File: src/rtl/mips_pipe_pkg.sv
// Shared definitions for the MIPS pipeline operand selectors: FSM encoding,
// default data width and the select-width helper.
package mips_pipe_pkg;

    localparam int DEFAULT_WIDTH = 32;

    typedef enum logic [1:0] {
        ST_EMPTY = 2'b00,
        ST_ONE   = 2'b01,
        ST_FULL  = 2'b10
    } state_e;

    // Select width for n channels, never narrower than one bit.
    function automatic int sel_width(input int n);
        return (n > 1) ? $clog2(n) : 1;
    endfunction

endpackage

File: src/rtl/sel_skid_mux_if.sv
// Channel bundle between producers, the selector and the consuming pipeline
// register. The selector uses the slave view, the environment the master view.
interface sel_skid_mux_if
    import mips_pipe_pkg::*;
#(
    parameter int WIDTH  = DEFAULT_WIDTH,
    parameter int NUM_IN = 4
);
    localparam int SEL_W = sel_width(NUM_IN);

    logic [NUM_IN*WIDTH-1:0] in_data;
    logic [NUM_IN-1:0]       in_valid;
    logic [NUM_IN-1:0]       in_ready;
    logic [SEL_W-1:0]        sel;
    logic                    flush;
    logic [WIDTH-1:0]        out_data;
    logic                    out_valid;
    logic                    out_ready;
    logic                    sel_err;

    modport slave (
        input  in_data, in_valid, sel, flush, out_ready,
        output in_ready, out_data, out_valid, sel_err
    );

    modport master (
        output in_data, in_valid, sel, flush, out_ready,
        input  in_ready, out_data, out_valid, sel_err
    );

endinterface

File: src/rtl/sel_comb_mux.sv
// Combinational NUM_IN:1 word selector with an in-range flag; selects outside
// the populated channels yield zero data.
module sel_comb_mux
    import mips_pipe_pkg::*;
#(
    parameter int WIDTH  = DEFAULT_WIDTH,
    parameter int NUM_IN = 4
) (
    input  logic [NUM_IN*WIDTH-1:0]     data_i,
    input  logic [sel_width(NUM_IN)-1:0] sel_i,
    output logic [WIDTH-1:0]            data_o,
    output logic                        in_range_o
);
    localparam int SEL_W   = sel_width(NUM_IN);
    localparam int NUM_PAD = 1 << SEL_W;

    logic [WIDTH-1:0] ch_s [NUM_PAD];

    // Unused slots of the padded table read as zero so every select is defined.
    for (genvar g = 0; g < NUM_PAD; g++) begin : g_ch
        if (g < NUM_IN) begin : g_used
            assign ch_s[g] = data_i[g*WIDTH +: WIDTH];
        end else begin : g_pad
            assign ch_s[g] = {WIDTH{1'b0}};
        end
    end

    assign in_range_o = (int'(sel_i) < NUM_IN);
    assign data_o     = in_range_o ? ch_s[sel_i] : {WIDTH{1'b0}};

endmodule

File: src/rtl/sel_skid_mux.sv
// N:1 selector with per-channel valid/ready, a registered output word and a
// one-word skid register so consumer stalls never drop or repeat data.
module sel_skid_mux
    import mips_pipe_pkg::*;
#(
    parameter int WIDTH  = DEFAULT_WIDTH,
    parameter int NUM_IN = 4
) (
    input  logic            clk,
    input  logic            rst_n,
    sel_skid_mux_if.slave   bus
);
    localparam int SEL_W = sel_width(NUM_IN);

    state_e             state_q, state_d;
    logic [WIDTH-1:0]   out_data_q, out_data_d;
    logic [WIDTH-1:0]   skid_q, skid_d;
    logic               out_valid_q, out_valid_d;
    logic               sel_err_q, sel_err_d;

    logic [WIDTH-1:0]   mux_data_s;
    logic               in_range_s;
    logic               ready_s;
    logic               valid_sel_s;
    logic [NUM_IN-1:0]  in_ready_s;
    logic               accept_s;
    logic               drain_s;

    sel_comb_mux #(
        .WIDTH  (WIDTH),
        .NUM_IN (NUM_IN)
    ) u_mux (
        .data_i     (bus.in_data),
        .sel_i      (bus.sel),
        .data_o     (mux_data_s),
        .in_range_o (in_range_s)
    );

    // Only the selected, in-range channel may see ready, and never while full or flushing.
    always_comb begin
        in_ready_s  = {NUM_IN{1'b0}};
        valid_sel_s = 1'b0;
        ready_s     = (state_q != ST_FULL) && !bus.flush && in_range_s;
        for (int i = 0; i < NUM_IN; i++) begin
            in_ready_s[i] = ready_s && (int'(bus.sel) == i);
            valid_sel_s   = valid_sel_s | (bus.in_valid[i] && (int'(bus.sel) == i));
        end
    end

    assign accept_s = valid_sel_s && ready_s;
    assign drain_s  = out_valid_q && bus.out_ready;

    // Next-state, data movement between skid and out registers, select error.
    always_comb begin
        state_d    = state_q;
        out_data_d = out_data_q;
        skid_d     = skid_q;
        sel_err_d  = !in_range_s && (state_q != ST_FULL) && !bus.flush;
        if (bus.flush) begin
            state_d    = ST_EMPTY;
            out_data_d = {WIDTH{1'b0}};
            skid_d     = {WIDTH{1'b0}};
        end else begin
            case (state_q)
                ST_EMPTY: begin
                    if (accept_s) begin
                        state_d    = ST_ONE;
                        out_data_d = mux_data_s;
                    end else begin
                        state_d = ST_EMPTY;
                    end
                end
                ST_ONE: begin
                    if (accept_s && drain_s) begin
                        out_data_d = mux_data_s;
                    end else if (accept_s) begin
                        state_d = ST_FULL;
                        skid_d  = mux_data_s;
                    end else if (drain_s) begin
                        state_d = ST_EMPTY;
                    end else begin
                        state_d = ST_ONE;
                    end
                end
                ST_FULL: begin
                    if (drain_s) begin
                        state_d    = ST_ONE;
                        out_data_d = skid_q;
                    end else begin
                        state_d = ST_FULL;
                    end
                end
                default: begin
                    state_d = ST_EMPTY;
                end
            endcase
        end
        out_valid_d = (state_d != ST_EMPTY);
    end

    // State and datapath registers; reset discards every buffered word at once.
    always_ff @(posedge clk or negedge rst_n) begin
        if (!rst_n) begin
            state_q     <= ST_EMPTY;
            out_data_q  <= {WIDTH{1'b0}};
            skid_q      <= {WIDTH{1'b0}};
            out_valid_q <= 1'b0;
            sel_err_q   <= 1'b0;
        end else begin
            state_q     <= state_d;
            out_data_q  <= out_data_d;
            skid_q      <= skid_d;
            out_valid_q <= out_valid_d;
            sel_err_q   <= sel_err_d;
        end
    end

    assign bus.in_ready  = in_ready_s;
    assign bus.out_data  = out_data_q;
    assign bus.out_valid = out_valid_q;
    assign bus.sel_err   = sel_err_q;

endmodule

File: src/flat_wrapper.sv
// flat-port wrapper written by rule: the top's interface ports become plain ports
module sel_skid_mux_flat import mips_pipe_pkg::*;
#(
    parameter int WIDTH  = DEFAULT_WIDTH,
    parameter int NUM_IN = 4
)
  (clk, rst_n, bus_in_data, bus_in_valid, bus_sel, bus_flush, bus_out_ready, bus_in_ready, bus_out_data, bus_out_valid, bus_sel_err);
  sel_skid_mux_if #(.WIDTH(WIDTH), .NUM_IN(NUM_IN)) bus_i ();
  input  logic clk;
  input  logic rst_n;
  input wire logic [$bits(bus_i.in_data)-1:0] bus_in_data;
  input wire logic [$bits(bus_i.in_valid)-1:0] bus_in_valid;
  input wire logic [$bits(bus_i.sel)-1:0] bus_sel;
  input wire logic [$bits(bus_i.flush)-1:0] bus_flush;
  input wire logic [$bits(bus_i.out_ready)-1:0] bus_out_ready;
  output wire logic [$bits(bus_i.in_ready)-1:0] bus_in_ready;
  output wire logic [$bits(bus_i.out_data)-1:0] bus_out_data;
  output wire logic [$bits(bus_i.out_valid)-1:0] bus_out_valid;
  output wire logic [$bits(bus_i.sel_err)-1:0] bus_sel_err;
  assign bus_i.in_data = bus_in_data;
  assign bus_i.in_valid = bus_in_valid;
  assign bus_i.sel = bus_sel;
  assign bus_i.flush = bus_flush;
  assign bus_i.out_ready = bus_out_ready;
  assign bus_in_ready = bus_i.in_ready;
  assign bus_out_data = bus_i.out_data;
  assign bus_out_valid = bus_i.out_valid;
  assign bus_sel_err = bus_i.sel_err;
  sel_skid_mux #(.WIDTH(WIDTH), .NUM_IN(NUM_IN)) u_core (.clk(clk), .rst_n(rst_n), .bus(bus_i));
endmodule
File: config.mk
export PLATFORM = ihp-sg13g2
export DESIGN_NAME = sel_skid_mux_flat
export DESIGN_NICKNAME = d
export VERILOG_FILES = /design/src/rtl/mips_pipe_pkg.sv /design/src/rtl/sel_skid_mux_if.sv /design/src/rtl/sel_comb_mux.sv /design/src/rtl/sel_skid_mux.sv /design/src/flat_wrapper.sv
export SDC_FILE = /design/constraint.sdc
export NUM_CORES = 1
export LEC_CHECK = 0
export BUFFER_PORTS_ARGS = -buffer_cell sg13g2_buf_1
export CAP_MARGIN = 20
export CORE_AREA = 24 24 176 179
export DETAILED_ROUTE_END_ITERATION = 10
export DIE_AREA = 0 0 200 203
export GPL_TIMING_DRIVEN = 0
export PLACE_DENSITY = 0.68
export RECOVER_POWER = 100
export SLEW_MARGIN = 25
export SYNTH_ARGS = -nofsm -noshare
export SYNTH_HDL_FRONTEND = slang
export SYNTH_HIERARCHICAL = 1
export SYNTH_SLANG_ARGS = --single-unit
File: constraint.sdc
create_clock -name clk -period 2.4 [get_ports clk]
set_input_delay 0.24 -clock clk [delete_from_list [all_inputs] [get_ports clk]]
set_output_delay 0.24 -clock clk [all_outputs]
set_load 0.01 [all_outputs]
# After elaboration in Yosys (flattened, before gate mapping)
# Index checks and enable logic that the tools add are counted.
# word_totals
register_bits	67
inputBits	138
word_cells	58
# op_classes
magnitude_cmp	1
n_eq_ne	10
n_mux	18
bitwise_logic	4
reduce_logical	21
# op_table
op	count
$mux 32	9
$pmux 32 s3	1
$bmux 32 s2	1
$logic_and 1x1->1	12
$ne 3x2->1 const B	3
$mux 2	4
$eq 2x2->1 const B	3
$pmux 2 s3	1
$reduce_bool 2->1	3
$eq 2x1->1 const B	2
$logic_not 2->1	2
$ne 2x2->1 const B	2
$reduce_and 4->1	1
$reduce_bool 4->1	1
$ge 3x3->1 const B	1
$not 2->3	1
$or 1x1->1	3
$reduce_and 3->1	1
$mux 1	2
$logic_not 1->1	1

# Longest topological paths before layout
# Gate-level depths: netlist of run 1.
# logic_depth
word_depth	11
depth_mapped	9
mapped_depth_nobuf	5

# Modules after synthesis
# Netlist of run 1, hierarchy kept.
# by_module_without_submodules
module	n_inst	cells_each	area_per_inst_um2	seq_area_each_um2
sel_skid_mux	1	398	6410.8	3331.2
sel_comb_mux	1	42	1467.8	0.0

# Worst setup path after synthesis of run 1
# OpenSTA, ideal clock, no wires.
# synth_path
path_type	input -> register
startpoint	input port bus_sel[1]
endpoint	register u_core.skid_q[15]
arrival_ns	0.943
slack_ns	1.330
stages	8
path_buffers	3
cell_sequence	mux2_1 > nand3_1 > buf_2 > a21o_1 > buf_4 > buf_8 > nand2_1 > a21oi_1
# synth_via
elab_chain_len	9
elab_cells_between_ends	24
# synth_rtl
element	line	source
from (decl)	flat_wrapper.sv:13	input wire logic [$bits(bus_i.sel)-1:0] bus_sel;
$eq 2x2->1 or $logic_not 2->1 (tied branches)	sel_skid_mux.sv:46	valid_sel_s = valid_sel_s | (bus.in_valid[i] && (int'(bus.sel) == i));
$logic_and 1x1->1	sel_skid_mux.sv:46	
$or 1x1->1 (3 in a row)	sel_skid_mux.sv:46	
$logic_and 1x1->1	sel_skid_mux.sv:50	assign accept_s = valid_sel_s && ready_s;
$logic_and 1x1->1	sel_skid_mux.sv:74	if (accept_s && drain_s) begin
$ne 2x2->1 (no line)	n/a	
$reduce_and 3->1 (no line)	n/a	
to (signal assigned)	sel_skid_mux.sv:106	skid_q <= {WIDTH{1'b0}};
to (signal assigned)	sel_skid_mux.sv:112	skid_q <= skid_d;
to (decl)	sel_skid_mux.sv:17	logic [WIDTH-1:0] skid_q, skid_d;
# Several ways; a longest one is shown, not always the timed one. The select of a mux whose other input is x is not followed.
# A chain may end at the register's enable or synchronous reset.

# Final worst setup path of run 1
# layout_path
startpoint	register u_core.state_q[1]
endpoint	register u_core.skid_q[18]
# layout_via
elab_chain_len	6
elab_cells_between_ends	9
# layout_rtl
element	line	source
from (decl)	sel_skid_mux.sv:15	state_e state_q, state_d;
from (signal assigned)	sel_skid_mux.sv:110	state_q <= state_d;
$ne 2x2->1	sel_skid_mux.sv:43	ready_s = (state_q != ST_FULL) && !bus.flush && in_range_s;
$logic_and 1x1->1	sel_skid_mux.sv:43	
$logic_and 1x1->1	sel_skid_mux.sv:50	
$logic_and 1x1->1	sel_skid_mux.sv:74	
$ne 2x2->1 (no line)	n/a	
$reduce_and 3->1 (no line) *	n/a	
# Every way passes the cells marked *; elsewhere a longest branch is shown, timed or not.

==> results_dict.tcl, run 1 <==
set metrics [dict create \
    crit_type "reg -> reg" \
    layout-drive-gt1-share 0.05022 \
    synth_mux_area_frac 0.1594 \
    core-area_um2 22930 \
    fanout_violations 1 \
    grt-ovfl-total 0 \
    syn_nets 578 \
    worstReg2RegEnd "u_core/skid_q[18]" \
    track_usage 0.07967 \
    die_area_um2 40600 \
    numPortBuffers 175 \
    layout_min_cycle_time_ns 1.632 \
    vias 4510 \
    worstMarginPinSlew_ns 0.4157 \
    clk_latency_ns 0.30 \
    nWellTaps 0 \
    grt_pass1_wl_um 36080 \
    worstHoldStart "bus_out_ready" \
    syn2layout_area_growth_pct 30.79 \
    first_global_vias 4746 \
    layoutNonFillerInstCount 697 \
    leakagePower_uw 0.8449 \
    final_cell_mix "259 x buf_1, 68 x nand2_1, 68 x dfrbpq_1" \
    crit_required_ns 2.57 \
    drc 0 \
    timing.final.crit_share 0.6802 \
    wl_per_cell_um 35.14 \
    drt_iter0_markers 236 \
    slew_viol_final 0 \
    hold_depth 3 \
    skew_ns 0.009439 \
    drt_first_pass_iters 4 \
    postLayoutCellArea_um2 10310 \
    num_io_pins 176 \
    start_util 0.3436 \
    reg2reg_depth 8 \
    startpoint_type "flip-flop" \
    setup_violations 0 \
    die_x_um 200 \
    totalNegativeSetupSlack_ns 0 \
    rsz0062_at_grt "no" \
    wl_metal3_um 10950 \
    die_y_um 203 \
    rows 40 \
    synth_compound_area_frac 0.08989 \
    maxSlewHeadroom 0.8342 \
    p_per_area_nw_per_um2 338.1 \
    grt_max_degree 17 \
    num_antenna_cells 0 \
    setup_ws_ns 0.7676 \
    clkTransAtPathRegs_ns 0.03 \
    antenna_found_initial 0 \
    wl_um 24500 \
    cts_sinks 68 \
    ys.warnings.count 5 \
    worstSetupStartpoint "u_core/state_q[1]" \
    wl_metal2_um 12230 \
    finalHoldViolCount 0 \
    synth.cell_area_um2 7880 \
    cts_resized 0 \
    ys_seq_elements 68 \
    gp_congestion 0.5872 \
    peakVddDrop_mv 7.168 \
    cts_setup_buffers 0 \
    cts_root_buf "buf_8" \
    netlist_instances 440 \
    yosysUniqueCellTypes 29 \
    final_common_cell "buf_1" \
    status "complete, but fails checks" \
    synth.avg_cell_area_um2 17.91 \
    ant_nets 0 \
    viasPerCell 6.471 \
    violations "max-fanout violations" \
    min_path_type "in -> reg" \
    maxCapViolCount 0 \
    place_ws_ns 0.7634 \
    placed_area_um2 9535 \
    numCtsBuffers 17 \
    min_to "u_core/state_q[1]" \
    cp-end-kind "flip-flop" \
    r2r_setup_slack_ns 0.77 \
    cts_tree "done" \
    ys_seq_area_frac 0.4228 \
    clk_path_buf_depth 2 \
    synthSimpleGateAreaFrac 0.2407 \
    postCtsHoldBufs 0 \
    final_nets 825 \
    dp_hpwl_um 20470 \
    arrival_ns 1.80 \
    yosys.area_share.xor_xnor 0.001842 \
    placedCellCount 668 \
    cts-htree-levels 4 \
    max_freq_mhz 612.6 \
    cp_max_fo 8 \
    dr_wl_metal4_um 1251 \
    synth_comb_area_leader "simple AND/OR/NAND/NOR gates" \
    r2r_start "u_core/state_q[1]" \
]
-- worst max-delay path by stage --
stage	end	slack, ns
after global placement	u_core/skid_q[10]	0.29
after CTS	bus_in_ready[3]	0.95
final	u_core/skid_q[18]	0.77
after global routing	u_core/skid_q[18]	0.64
after detailed placement	u_core/skid_q[19]	0.76
after floorplan	u_core/skid_q[15]	1.33
-- metrics by stage --
step / total power [uW] / util / hold slack [ns]
6_report: 3484 / 0.4494 / 0.1804
5_1_grt: 3582 / 0.4494 / 0.1671
4_1_cts: 3503 / 0.4513 / 0.1633
3_5_place_dp: 2075 / 0.4157 / 0.2910
3_3_place_gp: 2037 / 0.3990 / 0.2872
2_1_floorplan: 1876 / - / 0.2788
-- Yosys cell counts (all sizes together) --
cell / count / area share
a21o: 1 / 0.0016
a21oi: 35 / 0.041
a221oi: 1 / 0.0018
a22oi: 33 / 0.045
and2: 4 / 0.0046
buf: 49 / 0.083
dfrbpq: 68 / 0.42
inv: 2 / 0.0014
mux2: 2 / 0.0046
mux4: 32 / 0.15
nand2: 68 / 0.063
nand2b: 1 / 0.0012
nand3: 66 / 0.076
nand4: 32 / 0.044
nor2: 4 / 0.0041
nor2b: 2 / 0.0028
nor3: 2 / 0.0023
nor4: 4 / 0.0055
or2: 32 / 0.037
tiehi: 1 / 0.00092
xnor2: 1 / 0.0018
-- kinds of logic after synthesis --
| group | after synthesis |
|---|---|
| AO/OA/AOI/OAI | 70 |
| AND/OR/NAND/NOR | 215 |
| other | 1 |
| multiplexers | 34 |
| flip-flops | 68 |
| XOR/XNOR | 1 |
| buffers and inverters | 51 |
-- area by class of cell --
class | instances | area [um^2]
tie cells | 1 | 7.258
clock buffers | 17 | 749.3
fillers | 1409 | 12630
repair buffers | 228 | 1655
flip-flops and latches | 68 | 3331
clock inverters | 12 | 65.32
plain buffers | 49 | 627.8
inverters | 2 | 10.89
multi-input cells | 320 | 3859
-- critical path, stage by stage (launching register included) --
cell	delay [ns]
dfrbpq_1	0.20
inv_1	0.06
nand3_1	0.09
buf_1	0.19
a21oi_1	0.35
buf_1	0.22
buf_1	0.22
nand2_1	0.10
a21oi_1	0.07
-- power by group --
part	switching, uW	total, uW	internal, uW
sequential	28.0	1650	1620
clock	418	1430	1010
combinational	223	409	186
-- sequential cells by signal (all words and copies together) (netlist names) --
name                  cells
u_core/bus.out_data      32
u_core/bus.out_valid      1
u_core/state_q            2
u_core/bus.sel_err        1
u_core/skid_q            32
-- per-layer routing --
layer   vias up  part of all wire  global-route usage
Metal1     2230                 -                   -
Metal2     2075              0.50              0.1920
Metal3      197              0.45              0.1291
Metal4        8             0.051            0.003859
Metal5        -            0.0023                   0
(Power assumes the default switching activity.)
==> run 2: changes to the inputs <==
Settings changed: PLACE_DENSITY 0.68 to 0.7.
Clock period 2.4 ns to 1.4 ns, I/O delays scaled along.
==> run 2 against run 1 <==
Compared with the run above: the flow still finishes with violations (max-fanout violations); register-to-register slack got worse by 0.68 ns; clock skew shrank 0.0032 ns; power grew 72%; critical path depth stayed put; first-iteration DRC count up 19%; sequential power is 71% higher; critical endpoint is now u_core/bus.out_data[4]; largest cell class unchanged; largest power group unchanged; highest routed layer is now Metal4.
==> results_dict.tcl, run 2 (synthesized netlist as in run 1, its figures left out) <==
set metrics [dict create \
    critPathBufInv 3 \
    cp_max_fo 8 \
    layout-drive-gt1-share 0.08143 \
    grt_max_degree 17 \
    max_stage_delay_ns 0.21 \
    multi_input_area_um2 3879 \
    crit_type "reg -> reg" \
    drt_iter0_markers 282 \
    die_y_um 203 \
    final_cell_mix "245 x buf_1, 68 x dfrbpq_1, 67 x nand2_1" \
    fanout_violations 1 \
    wl_um 24940 \
    wl_per_cell_um 35.63 \
    antenna_found_initial 0 \
    slew_viol_final 0 \
    netSwitchingPower_uw 1162 \
    start_util 0.3436 \
    track_usage 0.08141 \
    arrival_ns 1.48 \
    num_io_pins 176 \
    placedCellCount 666 \
    worstMarginPinSlew_ns 0.4072 \
    power.internal_uw 4829 \
    numPortBuffers 175 \
    crit_required_ns 1.57 \
    drt_first_pass_iters 4 \
    max_freq_mhz 762.8 \
    fillers 1396 \
    cts_root_buf "buf_8" \
    wl_metal3_um 11220 \
    finalHoldViolCount 0 \
    viasPerCell 6.399 \
    maxSlewHeadroom 0.8376 \
    cp_common_cell "buf_2" \
    num_antenna_cells 0 \
    register_area_um2 3331 \
    grt_pass1_wl_um 36490 \
    cts_tree "done" \
    final_nets 828 \
    gp_congestion 0.5901 \
    cts-htree-levels 4 \
    setup_ws_ns 0.08906 \
    ant_nets 0 \
    critical_path.top_delay_family "simple AND/OR/NAND/NOR gates" \
    layoutNonFillerInstCount 700 \
    setup_violations 0 \
    vias 4479 \
    numCtsBuffers 17 \
    nWellTaps 0 \
    die_x_um 200 \
    cts_sinks 68 \
    grt-ovfl-total 0 \
    maxCapViolCount 0 \
    wl_metal2_um 12440 \
    skew_ns 0.006228 \
    core-area_um2 22930 \
    rows 40 \
    p_per_area_nw_per_um2 578.0 \
    syn2layout_area_growth_pct 31.57 \
    die_area_um2 40600 \
    swShare 0.1939 \
    pwr-share-clk 0.410 \
    timing.final.crit_share 0.9364 \
    final_common_cell "buf_1" \
    place_ws_ns -0.1037 \
    clk_latency_ns 0.29 \
    first_global_vias 4734 \
    startpoint_type "flip-flop" \
    dr_wl_metal4_um 1279 \
    postCtsHoldBufs 0 \
    crit_chain "nor2b_2, and2_1, buf_2, buf_2, buf_2, a22oi_1, or2_1, nand3_1" \
    status "complete, but fails checks" \
    clkTransAtPathRegs_ns 0.03 \
    power_frac_seq 0.471 \
    violations "max-fanout violations" \
    peakVddDrop_mv 21.42 \
    layout_min_cycle_time_ns 1.311 \
    leakagePower_uw 0.8460 \
    drc 0 \
    clk_path_buf_depth 2 \
    crit_slowest_cell "dfrbpq_1" \
    cp-end-kind "flip-flop" \
    comb_power_share 0.118 \
    min_path_type "in -> reg" \
    dp_hpwl_um 20550 \
]
==> run 2: final timing paths <==
check                                   from                      end  slack (ns)  cells after the start
min                            bus_out_ready        u_core/state_q[1]        0.09                      3
min reg2reg                 u_core/skid_q[5]         u_core/skid_q[5]        0.30                      2
max                        u_core/state_q[1]   u_core/bus.out_data[4]        0.09                      8
min in group asynchronous              rst_n        u_core/skid_q[29]        0.39                      3
max in group asynchronous              rst_n  u_core/bus.out_data[10]        0.39                      5
max reg2reg                u_core/state_q[1]   u_core/bus.out_data[4]        0.09                      8
==> run 2: power groups by stage <==
stage                     registers, uW  clock network [uW]  logic (uW)
after global routing               2830                2570         778
after detailed placement           2850                   0         710
after floorplan                    2850                   0         365
after CTS                          2820                2490         715
final                              2820                2460         710
after global placement             2850                   0         649
==> run 2: layout make-up <==
class / instances / share of cell area
inverter: 2 / 0.001050
tie: 1 / 0.0007000
multi-input combinational: 320 / 0.3742
buffer: 49 / 0.05985
clock inverter: 12 / 0.006300
timing repair buffer: 231 / 0.1643
sequential: 68 / 0.3213
clock buffer: 17 / 0.07228
==> run 2: tightest hold or removal path, stage by stage <==
cell,delay (ns)
buf_1,0.07
and2_1,0.10
nor3_1,0.04
==> run 2: metal layers <==
layer   global-route usage  share of wire  up-vias
Metal1                   -              -     2242
Metal2              0.1997           0.50     2078
Metal3              0.1296           0.45      159
Metal4            0.003323          0.051        0
Metal5                   0              0        -
==> run 2: repair_timing <==
action,4_1_cts,5_1_grt
endpoints found under the setup margin,5,42
setup buffers,0,3
hold endpoints to repair,0,0
pin swaps,0,2
resized for setup,1,12
==> run 2: stage by stage <==
step | power, uW | cell area [um^2] | TNS (ns) | hold WS [ns] | utilization
after global routing | 6183 | 10370 | -0.006617 | 0.1048 | 0.4521
after detailed placement | 3556 | 9520 | -3.010 | 0.2926 | 0.4151
final | 5992 | 10370 | 0 | 0.09403 | 0.4521
after floorplan | 3216 | 7880 | 0 | 0.2370 | -
after CTS | 6025 | 10340 | 0 | 0.07519 | 0.4508
after global placement | 3497 | 9150 | -43.42 | 0.2876 | 0.3990
==> run 3: changes to the inputs <==
Clock period 1.4 ns to 1.2 ns, I/O delays scaled along.
==> run 3 against run 2 <==
Compared with the run above: the flow finishes with violations (max-fanout violations, negative setup slack); sequential power is 17% higher; die area unchanged; clock skew grew 0.0079 ns; flip-flop and latch count did not move; count of clock-buffer cells in the layout did not move; combinational power up 25%.
==> results_dict.tcl, run 3 (synthesized netlist as in run 1, its figures left out) <==
set metrics [dict create \
    status "complete, but fails checks" \
    violations "max-fanout violations, negative setup slack" \
    antenna_found_initial 0 \
    leakagePower_uw 0.8351 \
    ant_nets 0 \
    grt-ovfl-total 0 \
    numPortBuffers 175 \
    skew_ns 0.01415 \
    numCtsBuffers 17 \
    min_path_type "in -> reg" \
    slew_viol_final 0 \
    final_cell_mix "237 x buf_1, 67 x nand2_1, 67 x dfrbpq_1" \
    dr_wl_metal4_um 1232 \
    placedCellCount 666 \
    timing.final.crit_share 1.001 \
    fanout_violations 1 \
    crit_type "reg -> reg" \
    rows 40 \
    gp_congestion 0.5901 \
    die_area_um2 40600 \
    clk_path_buf_depth 2 \
    drt_iter0_markers 317 \
    max_freq_mhz 832.6 \
    place_ws_ns -0.2837 \
    core-area_um2 22930 \
    grt_pass1_wl_um 36700 \
    die_x_um 200 \
    layout_min_cycle_time_ns 1.201 \
    cp-end-kind "flip-flop" \
    wl_per_cell_um 35.41 \
    setup_violations 1 \
    peakVddDrop_mv 25.71 \
    layout-drive-gt1-share 0.1176 \
    layoutNonFillerInstCount 714 \
    final_nets 842 \
    worstMarginPinSlew_ns 0.4154 \
    wl_um 25290 \
    first_global_vias 4766 \
    nWellTaps 0 \
    track_usage 0.08186 \
    num_io_pins 176 \
    syn2layout_area_growth_pct 36.13 \
    start_util 0.3436 \
    die_y_um 203 \
    clkTransAtPathRegs_ns 0.03 \
    cts_root_buf "buf_8" \
    finalHoldViolCount 0 \
    clk_latency_ns 0.30 \
    p_per_area_nw_per_um2 657.9 \
    wl_metal2_um 12710 \
    arrival_ns 1.35 \
    final_common_cell "buf_1" \
    cts-htree-levels 4 \
    vias 4553 \
    maxSlewHeadroom 0.8343 \
    crit_required_ns 1.35 \
    dp_hpwl_um 20550 \
    viasPerCell 6.377 \
    cts_tree "done" \
    setup_ws_ns -0.001032 \
    num_antenna_cells 0 \
    drt_first_pass_iters 5 \
    startpoint_type "flip-flop" \
    postCtsHoldBufs 0 \
    grt_max_degree 17 \
    drc 0 \
    cp_max_fo 8 \
    cts_sinks 68 \
    maxCapViolCount 0 \
    wl_metal3_um 11250 \
]
run 3: changes by cell type in the layout (fill, tap and decap cells not counted), sizes merged:
cell and delta:
buf +14
run 3: worst max-delay path, stage by stage, from the launching register on:
cell	delay [ns]
dfrbpq_2	0.19
inv_1	0.06
nand3_1	0.12
buf_8	0.12
a21oi_2	0.17
buf_8	0.13
buf_1	0.10
nand2_1	0.08
a21oi_1	0.10
run 3: where the power goes:
| group | switching [uW] | internal (uW) |
|---|---|---|
| clock network | 850 | 2020 |
| registers | 57.1 | 3240 |
| logic | 464 | 427 |
| total | 1370 | 5690 |
run 3: routing by layer:
layer / vias up / global-route usage / share of wire
Metal1: 2276 / - / -
Metal3: 204 / 0.1305 / 0.45
Metal5: - / 0 / 0.0036
Metal4: 15 / 0.002787 / 0.049
Metal2: 2058 / 0.2012 / 0.50
run 3: repair_timing:
item / in CTS / in global routing
resized for setup: 30 / 32
setup endpoints to repair: 54 / 58
pin swaps: 3 / 4
setup buffers: 7 / 12
run 3: area by class of cell:
cell class,instances,area (um^2)
multi-input cells,320,3914
repair buffers,247,1945
clock inverters,12,65.32
flip-flops and latches,68,3333
tie cells,1,7.258
plain buffers,47,702.2
inverters,2,10.89
fillers,1354,12210
clock buffers,17,749.3
run 3: stage by stage:
step             util  hold WS (ns)  power (uW)  setup TNS [ns]  instance area, um^2
2_1_floorplan       -        0.2170        3753               0                 7880
3_3_place_gp   0.3990        0.2876        4080          -57.54                 9150
3_5_place_dp   0.4151        0.2926        4148          -13.99                 9520
4_1_cts        0.4563       0.05553        7050               0                10470
5_1_grt        0.4677       0.08526        7279        -0.06350                10730
6_report       0.4677       0.07733        7057       -0.001032                10730
run 3: final timing paths:
check,cells after the start,from,end,slack (ns)
min in group asynchronous,3,rst_n,u_core/skid_q[29],0.35
worst min register to register,1,u_core/state_q[1],u_core/bus.out_valid,0.29
worst max register to register,8,u_core/state_q[1],u_core/skid_q[25],-0.001
max in group asynchronous,5,rst_n,u_core/bus.out_data[10],0.24
worst min-delay path,3,bus_out_ready,u_core/state_q[1],0.08
worst max-delay path,8,u_core/state_q[1],u_core/skid_q[25],-0.001
